File: config.mk
export PLATFORM = ihp-sg13g2
export DESIGN_NAME = control_sequencer
export DESIGN_NICKNAME = d
export VERILOG_FILES = /design/src/rtl/control_sequencer.sv
export SDC_FILE = /design/constraint.sdc
export NUM_CORES = 1
export LEC_CHECK = 0
export BUFFER_PORTS_ARGS = -buffer_cell sg13g2_buf_1
export CORE_AREA = 22 22 85 88
export CTS_BUF_LIST = sg13g2_buf_4 sg13g2_buf_8 sg13g2_buf_16
export DETAILED_ROUTE_END_ITERATION = 7
export DIE_AREA = 0 0 107 110
export GPL_ROUTABILITY_DRIVEN = 0
export SLEW_MARGIN = 20
export SYNTH_ARGS = -nofsm -noshare
export SYNTH_HDL_FRONTEND = slang
export SYNTH_SLANG_ARGS = --single-unit
File: constraint.sdc
create_clock -name clk -period 1.34 [get_ports clk]
set_clock_uncertainty 0.2 [all_clocks]
set_input_delay 0.201 -clock clk [delete_from_list [all_inputs] [get_ports clk]]
set_output_delay 0.201 -clock clk [all_outputs]
set_load 0.05 [all_outputs]
File: src/rtl/control_sequencer.sv
// Instruction step sequencer: owns the step counter, gates the decoder's control word
// on memory wait-states, detects bus-timeout / step-overrun faults and runs interrupt entry.
module control_sequencer #(
    parameter int CONTROL_WIDTH = 22,
    parameter int STEP_WIDTH    = 3,
    parameter int MAX_WAIT      = 8,
    parameter int WAIT_WIDTH    = 4
) (
    input  logic                     clk,
    input  logic                     rst,
    output logic [STEP_WIDTH-1:0]    step,
    output logic                     inIrq,
    input  logic [CONTROL_WIDTH-1:0] decControls,
    output logic [CONTROL_WIDTH-1:0] controls,
    input  logic                     memReady,
    input  logic                     irq,
    input  logic                     irqEnable,
    output logic                     irqAck,
    output logic                     instrDone,
    output logic                     busError,
    output logic                     stepFault
);

    localparam int BIT_RESET_STATE = 21;
    localparam int BIT_IOR_D       = 19;
    localparam int BIT_MEM_WRITE   = 0;

    localparam logic [STEP_WIDTH-1:0] STEP_MAX  = '1;
    localparam logic [WAIT_WIDTH-1:0] WAIT_LAST = WAIT_WIDTH'(MAX_WAIT - 1);

    logic [STEP_WIDTH-1:0] step_q, step_d;
    logic [WAIT_WIDTH-1:0] wait_q, wait_d;
    logic                  in_irq_q, in_irq_d;
    logic                  bus_error_q, bus_error_d;
    logic                  step_fault_q, step_fault_d;

    logic mem_step, stall, timeout, boundary, overrun, accept;

    always_comb begin
        // NOTE: every signal assigned here gets a default first, so no path can infer a latch.
        step_d       = step_q + STEP_WIDTH'(1);
        wait_d       = '0;
        in_irq_d     = in_irq_q;
        bus_error_d  = bus_error_q;
        step_fault_d = step_fault_q;

        // Fetch steps only count as memory steps in normal mode; entry words flag their own accesses.
        mem_step = ((step_q < STEP_WIDTH'(2)) && !in_irq_q)
                   || decControls[BIT_IOR_D] || decControls[BIT_MEM_WRITE];
        stall    = mem_step && !memReady;
        timeout  = stall && (wait_q == WAIT_LAST);
        boundary = !stall && decControls[BIT_RESET_STATE];
        overrun  = !stall && !decControls[BIT_RESET_STATE] && (step_q == STEP_MAX);
        accept   = boundary && irq && irqEnable && !in_irq_q;

        if (timeout) begin
            bus_error_d = 1'b1;
            step_d      = '0;
            in_irq_d    = 1'b0;
        end else if (stall) begin
            step_d = step_q;
            wait_d = wait_q + WAIT_WIDTH'(1);
        end else if (boundary) begin
            step_d   = '0;
            in_irq_d = accept;
        end else if (overrun) begin
            step_fault_d = 1'b1;
            step_d       = '0;
            in_irq_d     = 1'b0;
        end

        // Write enables are suppressed while waiting or aborting; selects and memWriteReq pass through.
        controls = decControls;
        if (stall || overrun) begin
            controls[7:1] = '0;
        end

        instrDone = boundary && !rst;
        irqAck    = accept && !rst;
    end

    always_ff @(posedge clk) begin
        // NOTE: sequential state uses non-blocking assignments so all registers update together.
        if (rst) begin
            step_q       <= '0;
            wait_q       <= '0;
            in_irq_q     <= 1'b0;
            bus_error_q  <= 1'b0;
            step_fault_q <= 1'b0;
        end else begin
            step_q       <= step_d;
            wait_q       <= wait_d;
            in_irq_q     <= in_irq_d;
            bus_error_q  <= bus_error_d;
            step_fault_q <= step_fault_d;
        end
    end

    assign step      = step_q;
    assign inIrq     = in_irq_q;
    assign busError  = bus_error_q;
    assign stepFault = step_fault_q;

endmodule

# --- After elaboration in Yosys (flattened, before gate mapping) ---
# Cells that the tools add are included.
# W data, S select, Z words.
op_classes:
  n_addsub: 2
  magnitude_cmp: 1
  reduce_logical: 24
  n_bitwise: 3
  eq_ne: 2
  n_mux: 5
ops:
  columns: ["op", "count"]
  rows:
  - ["$logic_and A1 B1 Y1", 11]
  - ["$mux W7", 1]
  - ["$mux W3", 2]
  - ["$logic_not A1 Y1", 5]
  - ["$add A4 B1 Y4 const B", 1]
  - ["$eq A4 B3 Y1 const B", 1]
  - ["$reduce_and A4 Y1", 1]
  - ["$add A3 B1 Y3 const B", 1]
  - ["$eq A3 B3 Y1 const B", 1]
  - ["$logic_or A1 B1 Y1", 3]
  - ["$lt A3 B2 Y1 const B", 1]
  - ["$not A1 Y1", 3]
  - ["$reduce_or A3 Y1", 1]
  - ["$mux W1", 2]
  - ["$reduce_and A2 Y1", 1]
  - ["$reduce_bool A2 Y1", 1]
  - ["$reduce_or A2 Y1", 1]
word_totals:
  ff_bits: 10
  elab_cells: 42
  out_inout_bits: 30

# --- Longest topological paths before layout ---
# Gate-level depths: netlist of run 1.
depth:
  word_depth: 11
  depth_mapped: 4
  depth_no_buf: 4

# --- Least setup slack after synthesis of run 1 ---
# OpenSTA, ideal clock, no wires.
synth_timing:
  kind: "reg-to-output"
  from: "register step_q[1], in the netlist step[1]"
  to: "output irqAck"
  path_stages_with_launch: 5
  required_time_ns: 0.939
  arrival_ns: 1.041
  setup_slack_ns: -0.102
  path_cell_list: "dfrbpq_1 > nor4_2 > a21oi_2 > and2_2 > and4_1"
synth_via:
  elab_chain_len: 11
synth_lines:
  columns: ["item", "line", "source"]
  rows:
  - ["start, declared", "31", "logic [STEP_WIDTH-1:0] step_q, step_d;"]
  - ["start signal, assigned", "91", "step_q <= step_d;"]
  - ["$lt A3 B2 Y1", "48", "mem_step = ((step_q < STEP_WIDTH'(2)) && !in_irq_q)"]
  - ["$logic_and A1 B1 Y1", "48", null]
  - ["$logic_or A1 B1 Y1 (2 in series)", "49", "|| decControls[BIT_IOR_D] || decControls[BIT_MEM_WRITE];"]
  - ["$logic_and A1 B1 Y1", "50", "stall = mem_step && !memReady;"]
  - ["$logic_not A1 Y1", "52", "boundary = !stall && decControls[BIT_RESET_STATE];"]
  - ["$logic_and A1 B1 Y1", "52", null]
  - ["$logic_and A1 B1 Y1 (3 in series)", "54", "accept = boundary && irq && irqEnable && !in_irq_q;"]
  - ["$logic_and A1 B1 Y1", "79", "irqAck = accept && !rst;"]
  - ["end, declared", "18", "output logic irqAck,"]
# No other way between the ends.

# --- Worst setup path after layout of run 1 ---
layout_timing:
  from: "register step_q[1], in the netlist step[1]"
  to: "output controls[2]"
layout_via:
  elab_chain_len: 10
  elab_cells_between_ends: 11
layout_lines:
  columns: ["item", "line", "source"]
  rows:
  - ["$lt A3 B2 Y1", "48", null]
  - ["$logic_and A1 B1 Y1", "48", null]
  - ["$logic_or A1 B1 Y1 (2 in series)", "49", null]
  - ["$logic_and A1 B1 Y1", "50", null]
  - ["$logic_not A1 Y1", "53", "overrun = !stall && !decControls[BIT_RESET_STATE] && (step_q == STEP_MAX);"]
  - ["$logic_and A1 B1 Y1 (2 in series)", "53", null]
  - ["$logic_or A1 B1 Y1 *", "74", "if (stall || overrun) begin"]
  - ["$mux W7 *", "74", null]
  - ["end, declared", "14", "output logic [CONTROL_WIDTH-1:0] controls,"]
# Mark *: on every way between the ends. The rest lies on a longest branch, timed or not.

==> results of run 1 <==
-- per-stage QoR --
stage                     std cells  hold slack (ns)  utilization [%]
after global routing            114           0.0565             39.0
after detailed placement        107           0.0732             36.9
final                           114           0.0372             39.0
after global placement          107           0.0741             36.9
after CTS                       112           0.0327             38.6
after floorplan                  87           0.0569                -
-- worst max-delay path, delay by kind of cell (launching register included) --
kind,cells,cell delay (ns)
flops,1,0.21
buf+inv,1,0.09
simple gates,3,0.33
compound gates,1,0.13
-- power by group --
group,internal [mW],switching [mW]
clock network,0.0843,0.0645
logic,0.0559,0.0804
registers,0.417,0.00710
-- cells by family after synthesis --
group	after synthesis	share of synthesized area [%]
xor gates and xnor gates	4	5.15
AOI/OAI and AO/OA	9	9.02
buffers and inverters	19	11.6
other	1	0.644
and+or+nand+nor	35	30.1
DFF	10	43.5
-- layer usage --
metal / vias to the layer above / wire length (µm) / part of all wire, % / global-route usage (%)
Metal1: 314 / - / - / -
Metal2: 231 / 1860 / 60 / 10.5
Metal3: 6 / 1210 / 39 / 5.38
Metal4: 0 / 28 / 0.90 / 0
Metal5: - / 0 / 0 / 0
-- synthesized netlist by cell type, types with 3 or more instances --
master     n  area, µm²
and2_1     9       81.6
buf_1     15        109
dfrbpq_1  10        490
inv_1      4       21.8
nand2_1    3       21.8
nor2_1     8       58.1
o21ai_1    3       27.2
xnor2_1    3       43.5
-- flip-flops by register name (all words and copies together), names as in the netlist --
| name | count |
|---|---|
| inIrq | 1 |
| wait_q | 4 |
| stepFault | 1 |
| step | 3 |
| busError | 1 |
-- how the worst max path moves through the flow --
stage	slack, ns	to	cells after the start	from
finish	0.008	controls[2]	5	step[1]$_SDFFE_PP0N_
global route	-0.07	controls[5]	5	step[1]$_SDFFE_PP0N_
CTS	-0.002	controls[6]	5	inIrq$_SDFFE_PP0P_
detailed placement	0.03	controls[6]	6	decControls[19]
global placement	0.05	irqAck	6	decControls[19]
floorplan	0.02	irqAck	4	step[1]$_SDFFE_PP0N_
-- final cells by class --
type | count | area [µm²]
clock inverter | 1 | 5.44
tie | 10 | 72.6
inverter | 4 | 21.8
sequential | 10 | 495
timing repair buffer | 38 | 432
fill | 263 | 2470
multi-input combinational | 48 | 504
clock buffer | 3 | 43.5
-- timing repair --
item | in CTS | in global routing
resized for setup | 1 | 1
setup buffers | 0 | 2
pin swaps | 4 | 2
hold endpoints to repair | 1 | 0
hold buffers | 1 | 0
endpoints found under the setup margin | 7 | 9
cloned | 0 | 0
==> impl_summary.md, run 1 <==
Status
The flow ran to the end, and the final reports show no timing, DRC or antenna violations.

Floorplanning
The core region is 4040 µm². The die boundary width is 107 µm. The I/O pin count is 57. The floorplan step defined a die boundary enclosing 11800 µm².

The initialized floorplan defines 17 standard-cell rows. Measured along the y axis, the die boundary spans 110 µm. For this configuration, the core starts out at a cell density of 27.9%. Across the placement rows, the number of tap cells is 0.

STA
Setup violations remaining at the end of the flow were counted as 0. The post-route worst setup slack is 0.00753 ns. In the finished design, the share of the clock period the worst path needs comes to 99.4%.

The final-layout setup total negative slack is 0 ns. The final number of hold-violating endpoints is 0. After layout, the minimum clock period comes to 1.33 ns. Setup repair after global routing could not meet its margin everywhere. The final max-slew violation count was 0. The max-fanout violation count is 0. The worst-margin pin slew is 0.265 ns. Measured against its own limit, the worst slew margin works out to 89.4%. The maximum clock rate is 750 MHz.

Final layout
From synthesis to final layout, the design area changed by 39.8%. The post-route netlist has 19.3% of its cells at a drive strength greater than 1. The top cell types in the final layout, fill and taps aside, are buf_1, tiehi, buf_8. The post-route cell area is 1570 µm². The library cell used most frequently in the layout, excluding fill and tap cells, is buf_1. The total number of nets in the final design is 142. The number of antenna diodes in the final layout is 0.

Pwr
The highest ir drop seen on vdd is 4.14 mV. The total power is 0.709 mW. The ratio of total power to cell area is 450 nW/µm². The leakage power total is 163 nW.

Synthesis
The part of the Yosys area used for sequential elements is 43.5%. A synthesized cell averages 14.4 µm². The number of distinct standard cells referenced by the synthesized netlist is 23. In this run the cell area of the synthesized design comes to 1130 µm². The cell count after synthesis came out at 78. The total number of yosys warnings is 1. The commonest register cell after synthesis is dfrbpq_1. The register bit count reported by yosys is 10.

Route
In the routed layout, each cell is associated on average with a via count of 4.83. The DRC violation count after routing is 0. The antenna violation net count after detailed routing is 0.

The total via count after detailed routing is 551. After detailed routing, the average wire length per cell comes to 27.2 µm. The first TritonRoute pass finished after 4 iterations. The routed design has 3.10 mm of wire.

The initial DRC count is 50.

Placement
The worst setup slack after placement is 0.0274 ns. The placed wire-length estimate is 2.80 mm. The count of buffers inserted at the top-level ports is 32. After detailed placement, the total cell area comes to 1490 µm².

Hold path
The worst hold path was traced through 3 stages. The path with the worst hold slack has its endpoint at inIrq$_SDFFE_PP0P_. The source of the worst hold timing path is irqEnable. The path category of the worst min-delay check is input pin to flop.

CTS
TritonCTS built the clock tree. After clock tree synthesis, the clock-pin slew on the worst setup and hold paths is 0.04 ns. The clock sink count is 10. The clock passes through at most 2 buffers. The tree is rooted in a buf_4. The number of H-tree levels is 1. The later pin in the worst-skew pair is clocked with a latency of 0.17 ns.

The clock buffer count from CTS is 3.

Setup path
The critical path's slowest cell is dfrbpq_2. The startpoint of the lowest-slack register-to-register path is step[1]$_SDFFE_PP0N_. At the worst endpoint, the arrival time is 0.93 ns. The endpoint of the worst-slack reg-to-reg timing path is step[0]$_SDFFE_PP0N_.

The worst path required time is 0.94 ns. The category of the worst setup path capture point is an output port. In this run the register-to-register setup slack is 0.14 ns. The kind of start point of the critical path is a flop. The maximum cell stage delay along the critical path is 0.21 ns. The critical path goes through nor4_2 > a21o_1 > nor2_2 > and2_1 > buf_8. The worst register-to-register path has a depth of 5. The critical path is of the flop to output port type. The peak fanout along the critical path is 7.

Global route
The total overflow left after global routing is 0. The number of antenna violations at the first check in global routing was 0. Entering global routing, the biggest net connects 8 pins.

The global-route wire length before repair is 4.66 mm. The via count of the first global-routing pass was 607. The overall global routing resource usage is 3.83%.

Job
Max-cap violations in this run came to 0.
Power figures use the tool's default switching activity.
==> run 2, diff against run 1 <==
- HOLD_SLACK_MARGIN: unset -> 0.1
==> run 2 against run 1 <==
Compared with the run above:
- the run now ends with setup timing unresolved
- setup slack got worse by 0.011 ns
- worst hold slack gained 0.061 ns
- register-to-register slack hardly changed
- power up 0.93%
- final cell count rose by 5.3%
- sequential share of layout area decreased by 1.8 points
- die area unchanged
- critical path depth stayed put
- clock power barely moved
- critical path type unchanged
- critical endpoint is now controls[6]
==> impl_summary.md, run 2 (synthesis results as in run 1) <==
STA
The worst slew slack as a fraction of its limit was 89.3% (-0.11 points). The final-layout setup total negative slack is -0.00563 ns (-0.00563 ns). The final period demand of the worst path was 1.34 ns (+0.0108 ns). The maximum clock rate is 744 MHz (-0.80%). The count of endpoints failing setup in the final report is 2 (+2). The post-route clock period utilization was 100% (+0.80 points).

The max-fanout violation count came to 0 (unchanged). The worst-margin pin slew is 0.267 ns (+0.00274 ns). The final number of hold-violating endpoints is 0 (unchanged).

The post-route worst setup slack came to -0.00324 ns (-0.0108 ns). Setup repair after global routing could not meet its margin everywhere. The final max-slew violation count is 0 (unchanged).

Setup path
The kind of cell with the highest combined delay along the critical path is simple AND/OR/NAND/NOR gates. The critical path's slowest cell is dfrbpq_2. STA classifies the critical path startpoint as a flop.

The endpoint arrival time on the critical path is 0.94 ns (about the same). The internal reg-to-reg setup slack is 0.13 ns (about the same). The number of buffers and inverters on the critical path was 1 (unchanged). The category of the worst setup path capture point is an output port. The category of the critical setup timing path is flop to output port. The peak fanout along the critical path is 7 (unchanged). The worst path required time came to 0.94 ns (about the same).

Walking the worst path, the cells encountered are nor4_2 > a21o_1 > nor2_2 > and2_2 > buf_8. The maximum cell stage delay along the critical path came to 0.21 ns (about the same).

Route
The antenna violation net count after detailed routing is 0 (unchanged). The initial DRC count is 56 (+12%). The final wirelength is 3.29 mm (+5.9%). The DRC violation count after routing is 0 (unchanged). The average routed wire per standard cell is 27.4 µm (+0.60%). The number of detailed-routing iterations run before antenna repair came to 4 (unchanged). The vias per cell was 4.97 (+2.8%). The total via count after detailed routing is 596 (+8.2%).

Final layout
The register with the most flip-flops is wait_q. The proportion of layout cells with a drive suffix above 1 came to 18.3% (-0.96 points). The most frequent standard cell in the layout excluding fill and tap cells is buf_1. In the layout the commonest cells are buf_1, tiehi, buf_8. The number of antenna cells inserted came to 0 (unchanged). The post-route cell area came to 1670 µm² (+6.2%). Relative to the synthesized area, the layout overhead comes to 48.5%. The total number of nets in the final design is 148 (+4.2%). The number of fill cells came to 263 (unchanged). The number of flip-flops in the largest register was 4 (unchanged).

Floorplanning
The floorplan core area is 4040 µm² (unchanged). The row count is 17 (unchanged). The initial core utilization was 27.9% (unchanged). The tapcell count came to 0 (unchanged). The I/O pin count is 57 (unchanged). The die outline area is 11800 µm² (unchanged). The floorplan die height is 110 µm (unchanged). The die boundary width is 107 µm (unchanged).

Status
The checks that failed: setup timing. The flow ran to the end, but the final reports show violations.

Global route
The via count of the first global-routing pass is 635 (+4.6%). The overall global routing resource usage is 3.96% (+0.13 points). The number of antenna violations at the first check in global routing is 0 (unchanged). The remaining global-route overflow is 0 (unchanged). The global-route wire length before repair came to 4.83 mm (+3.7%). The maximum number of pins on one net before global-route repair came to 8 (unchanged).

Job
The count of maximum capacitance violations came to 0 (unchanged).

CTS
The deepest clock path buffer count was 2 (unchanged). The clock sink count is 10 (unchanged). The clock latency reported for the late side of the worst-skew pair was 0.17 ns (about the same).

The clock-pin slew on the worst setup and hold paths is 0.04 ns (about the same). TritonCTS built the clock tree. The clock tree root buffer cell is buf_4. The number of H-tree levels is 1 (unchanged). The clock buffer count from CTS is 3 (unchanged).

Pwr
The switching power total is 0.152 mW (+0.22%). The internal power came to 0.563 mW (+1.1%). The ratio of total power to cell area is 428 nW/µm² (-5.0%). The leakage power total was 158 nW (-3.1%).

The sequential share of power is 59.2% (-0.6 points). The switching part of the total power was 21.3% (-0.15 points). The fraction of power consumed by the clock network is 20.6% (-0.4 points). The highest ir drop seen on vdd is 4.00 mV (-3.4%). The portion of total power attributed to combinational logic is 20.2% (+1.0 points).

Placement
The count of buffers inserted at the top-level ports was 32 (unchanged). The placed wire-length estimate is 2.80 mm (unchanged). The area after detailed placement is 1490 µm² (unchanged).

Hold path
The path category of the worst min-delay check is flop to flop.
-- run 2: cell types whose count changed in the layout (fill, tap and decap cells not counted) --
cell	previous run	this run
dlygate4sd3_1	1	7
-- run 2: through the flow --
step	util, %	hold WS (ns)	std cells	total power [mW]	worst slack [ns]
after floorplan	-	0.0569	87	0.542	0.0206
after detailed placement	36.9	0.0732	107	0.562	0.0274
after global placement	36.9	0.0741	107	0.560	0.0466
after global routing	41.4	0.115	120	0.747	-0.0907
final	41.4	0.0978	120	0.716	-0.00324
after CTS	41.0	0.101	118	0.723	-0.00196
-- run 2: per-layer routing --
| layer | vias up | GRT usage, % | routed length (µm) |
|---|---|---|---|
| Metal1 | 328 | - | - |
| Metal2 | 264 | 11.1 | 2040 |
| Metal3 | 4 | 5.41 | 1240 |
| Metal4 | 0 | 0 | 10 |
| Metal5 | - | 0 | 0 |
-- run 2: worst register-to-register path, delay by kind of cell, from the launching register on --
kind                   cells  stage delay [ns]
buffers and inverters      1             0.13
DFF                        1             0.21
AOI/OAI and AO/OA          2             0.29
and+or+nand+nor            2             0.26
-- run 2: layout make-up --
class	instances	area [µm²]	area share (%)
inverters	4	21.8	1.30
clock inverters	1	5.44	0.325
tie cells	10	72.6	4.34
clock buffers	3	43.5	2.60
flip-flops and latches	10	495	29.6
multi-input cells	48	504	30.2
repair buffers	44	530	31.7
-- run 2: worst paths after layout --
check | from | cells past startpoint | endpoint
max | step[1]$_SDFFE_PP0N_ | 5 | controls[6]
min | wait_q[0]$_SDFF_PP0_ | 1 | wait_q[0]$_SDFF_PP0_
max reg2reg | step[1]$_SDFFE_PP0N_ | 5 | step[0]$_SDFFE_PP0N_
min reg2reg | wait_q[0]$_SDFF_PP0_ | 1 | wait_q[0]$_SDFF_PP0_
-- run 2: power groups by stage --
stage                     combinational, mW  sequential, mW  clock (mW)
after floorplan                       0.107           0.435           0
after global placement                0.132           0.428           0
after detailed placement              0.134           0.429           0
after CTS                             0.143           0.424       0.157
after global routing                  0.155           0.424       0.167
final                                 0.144           0.424       0.147
-- run 2: timing repair --
action	in CTS	in global routing
setup endpoints to repair	7	9
pin swaps	4	2
resized for setup	1	1
hold buffers	7	0
endpoints found under the hold margin	4	0
setup buffers	0	2
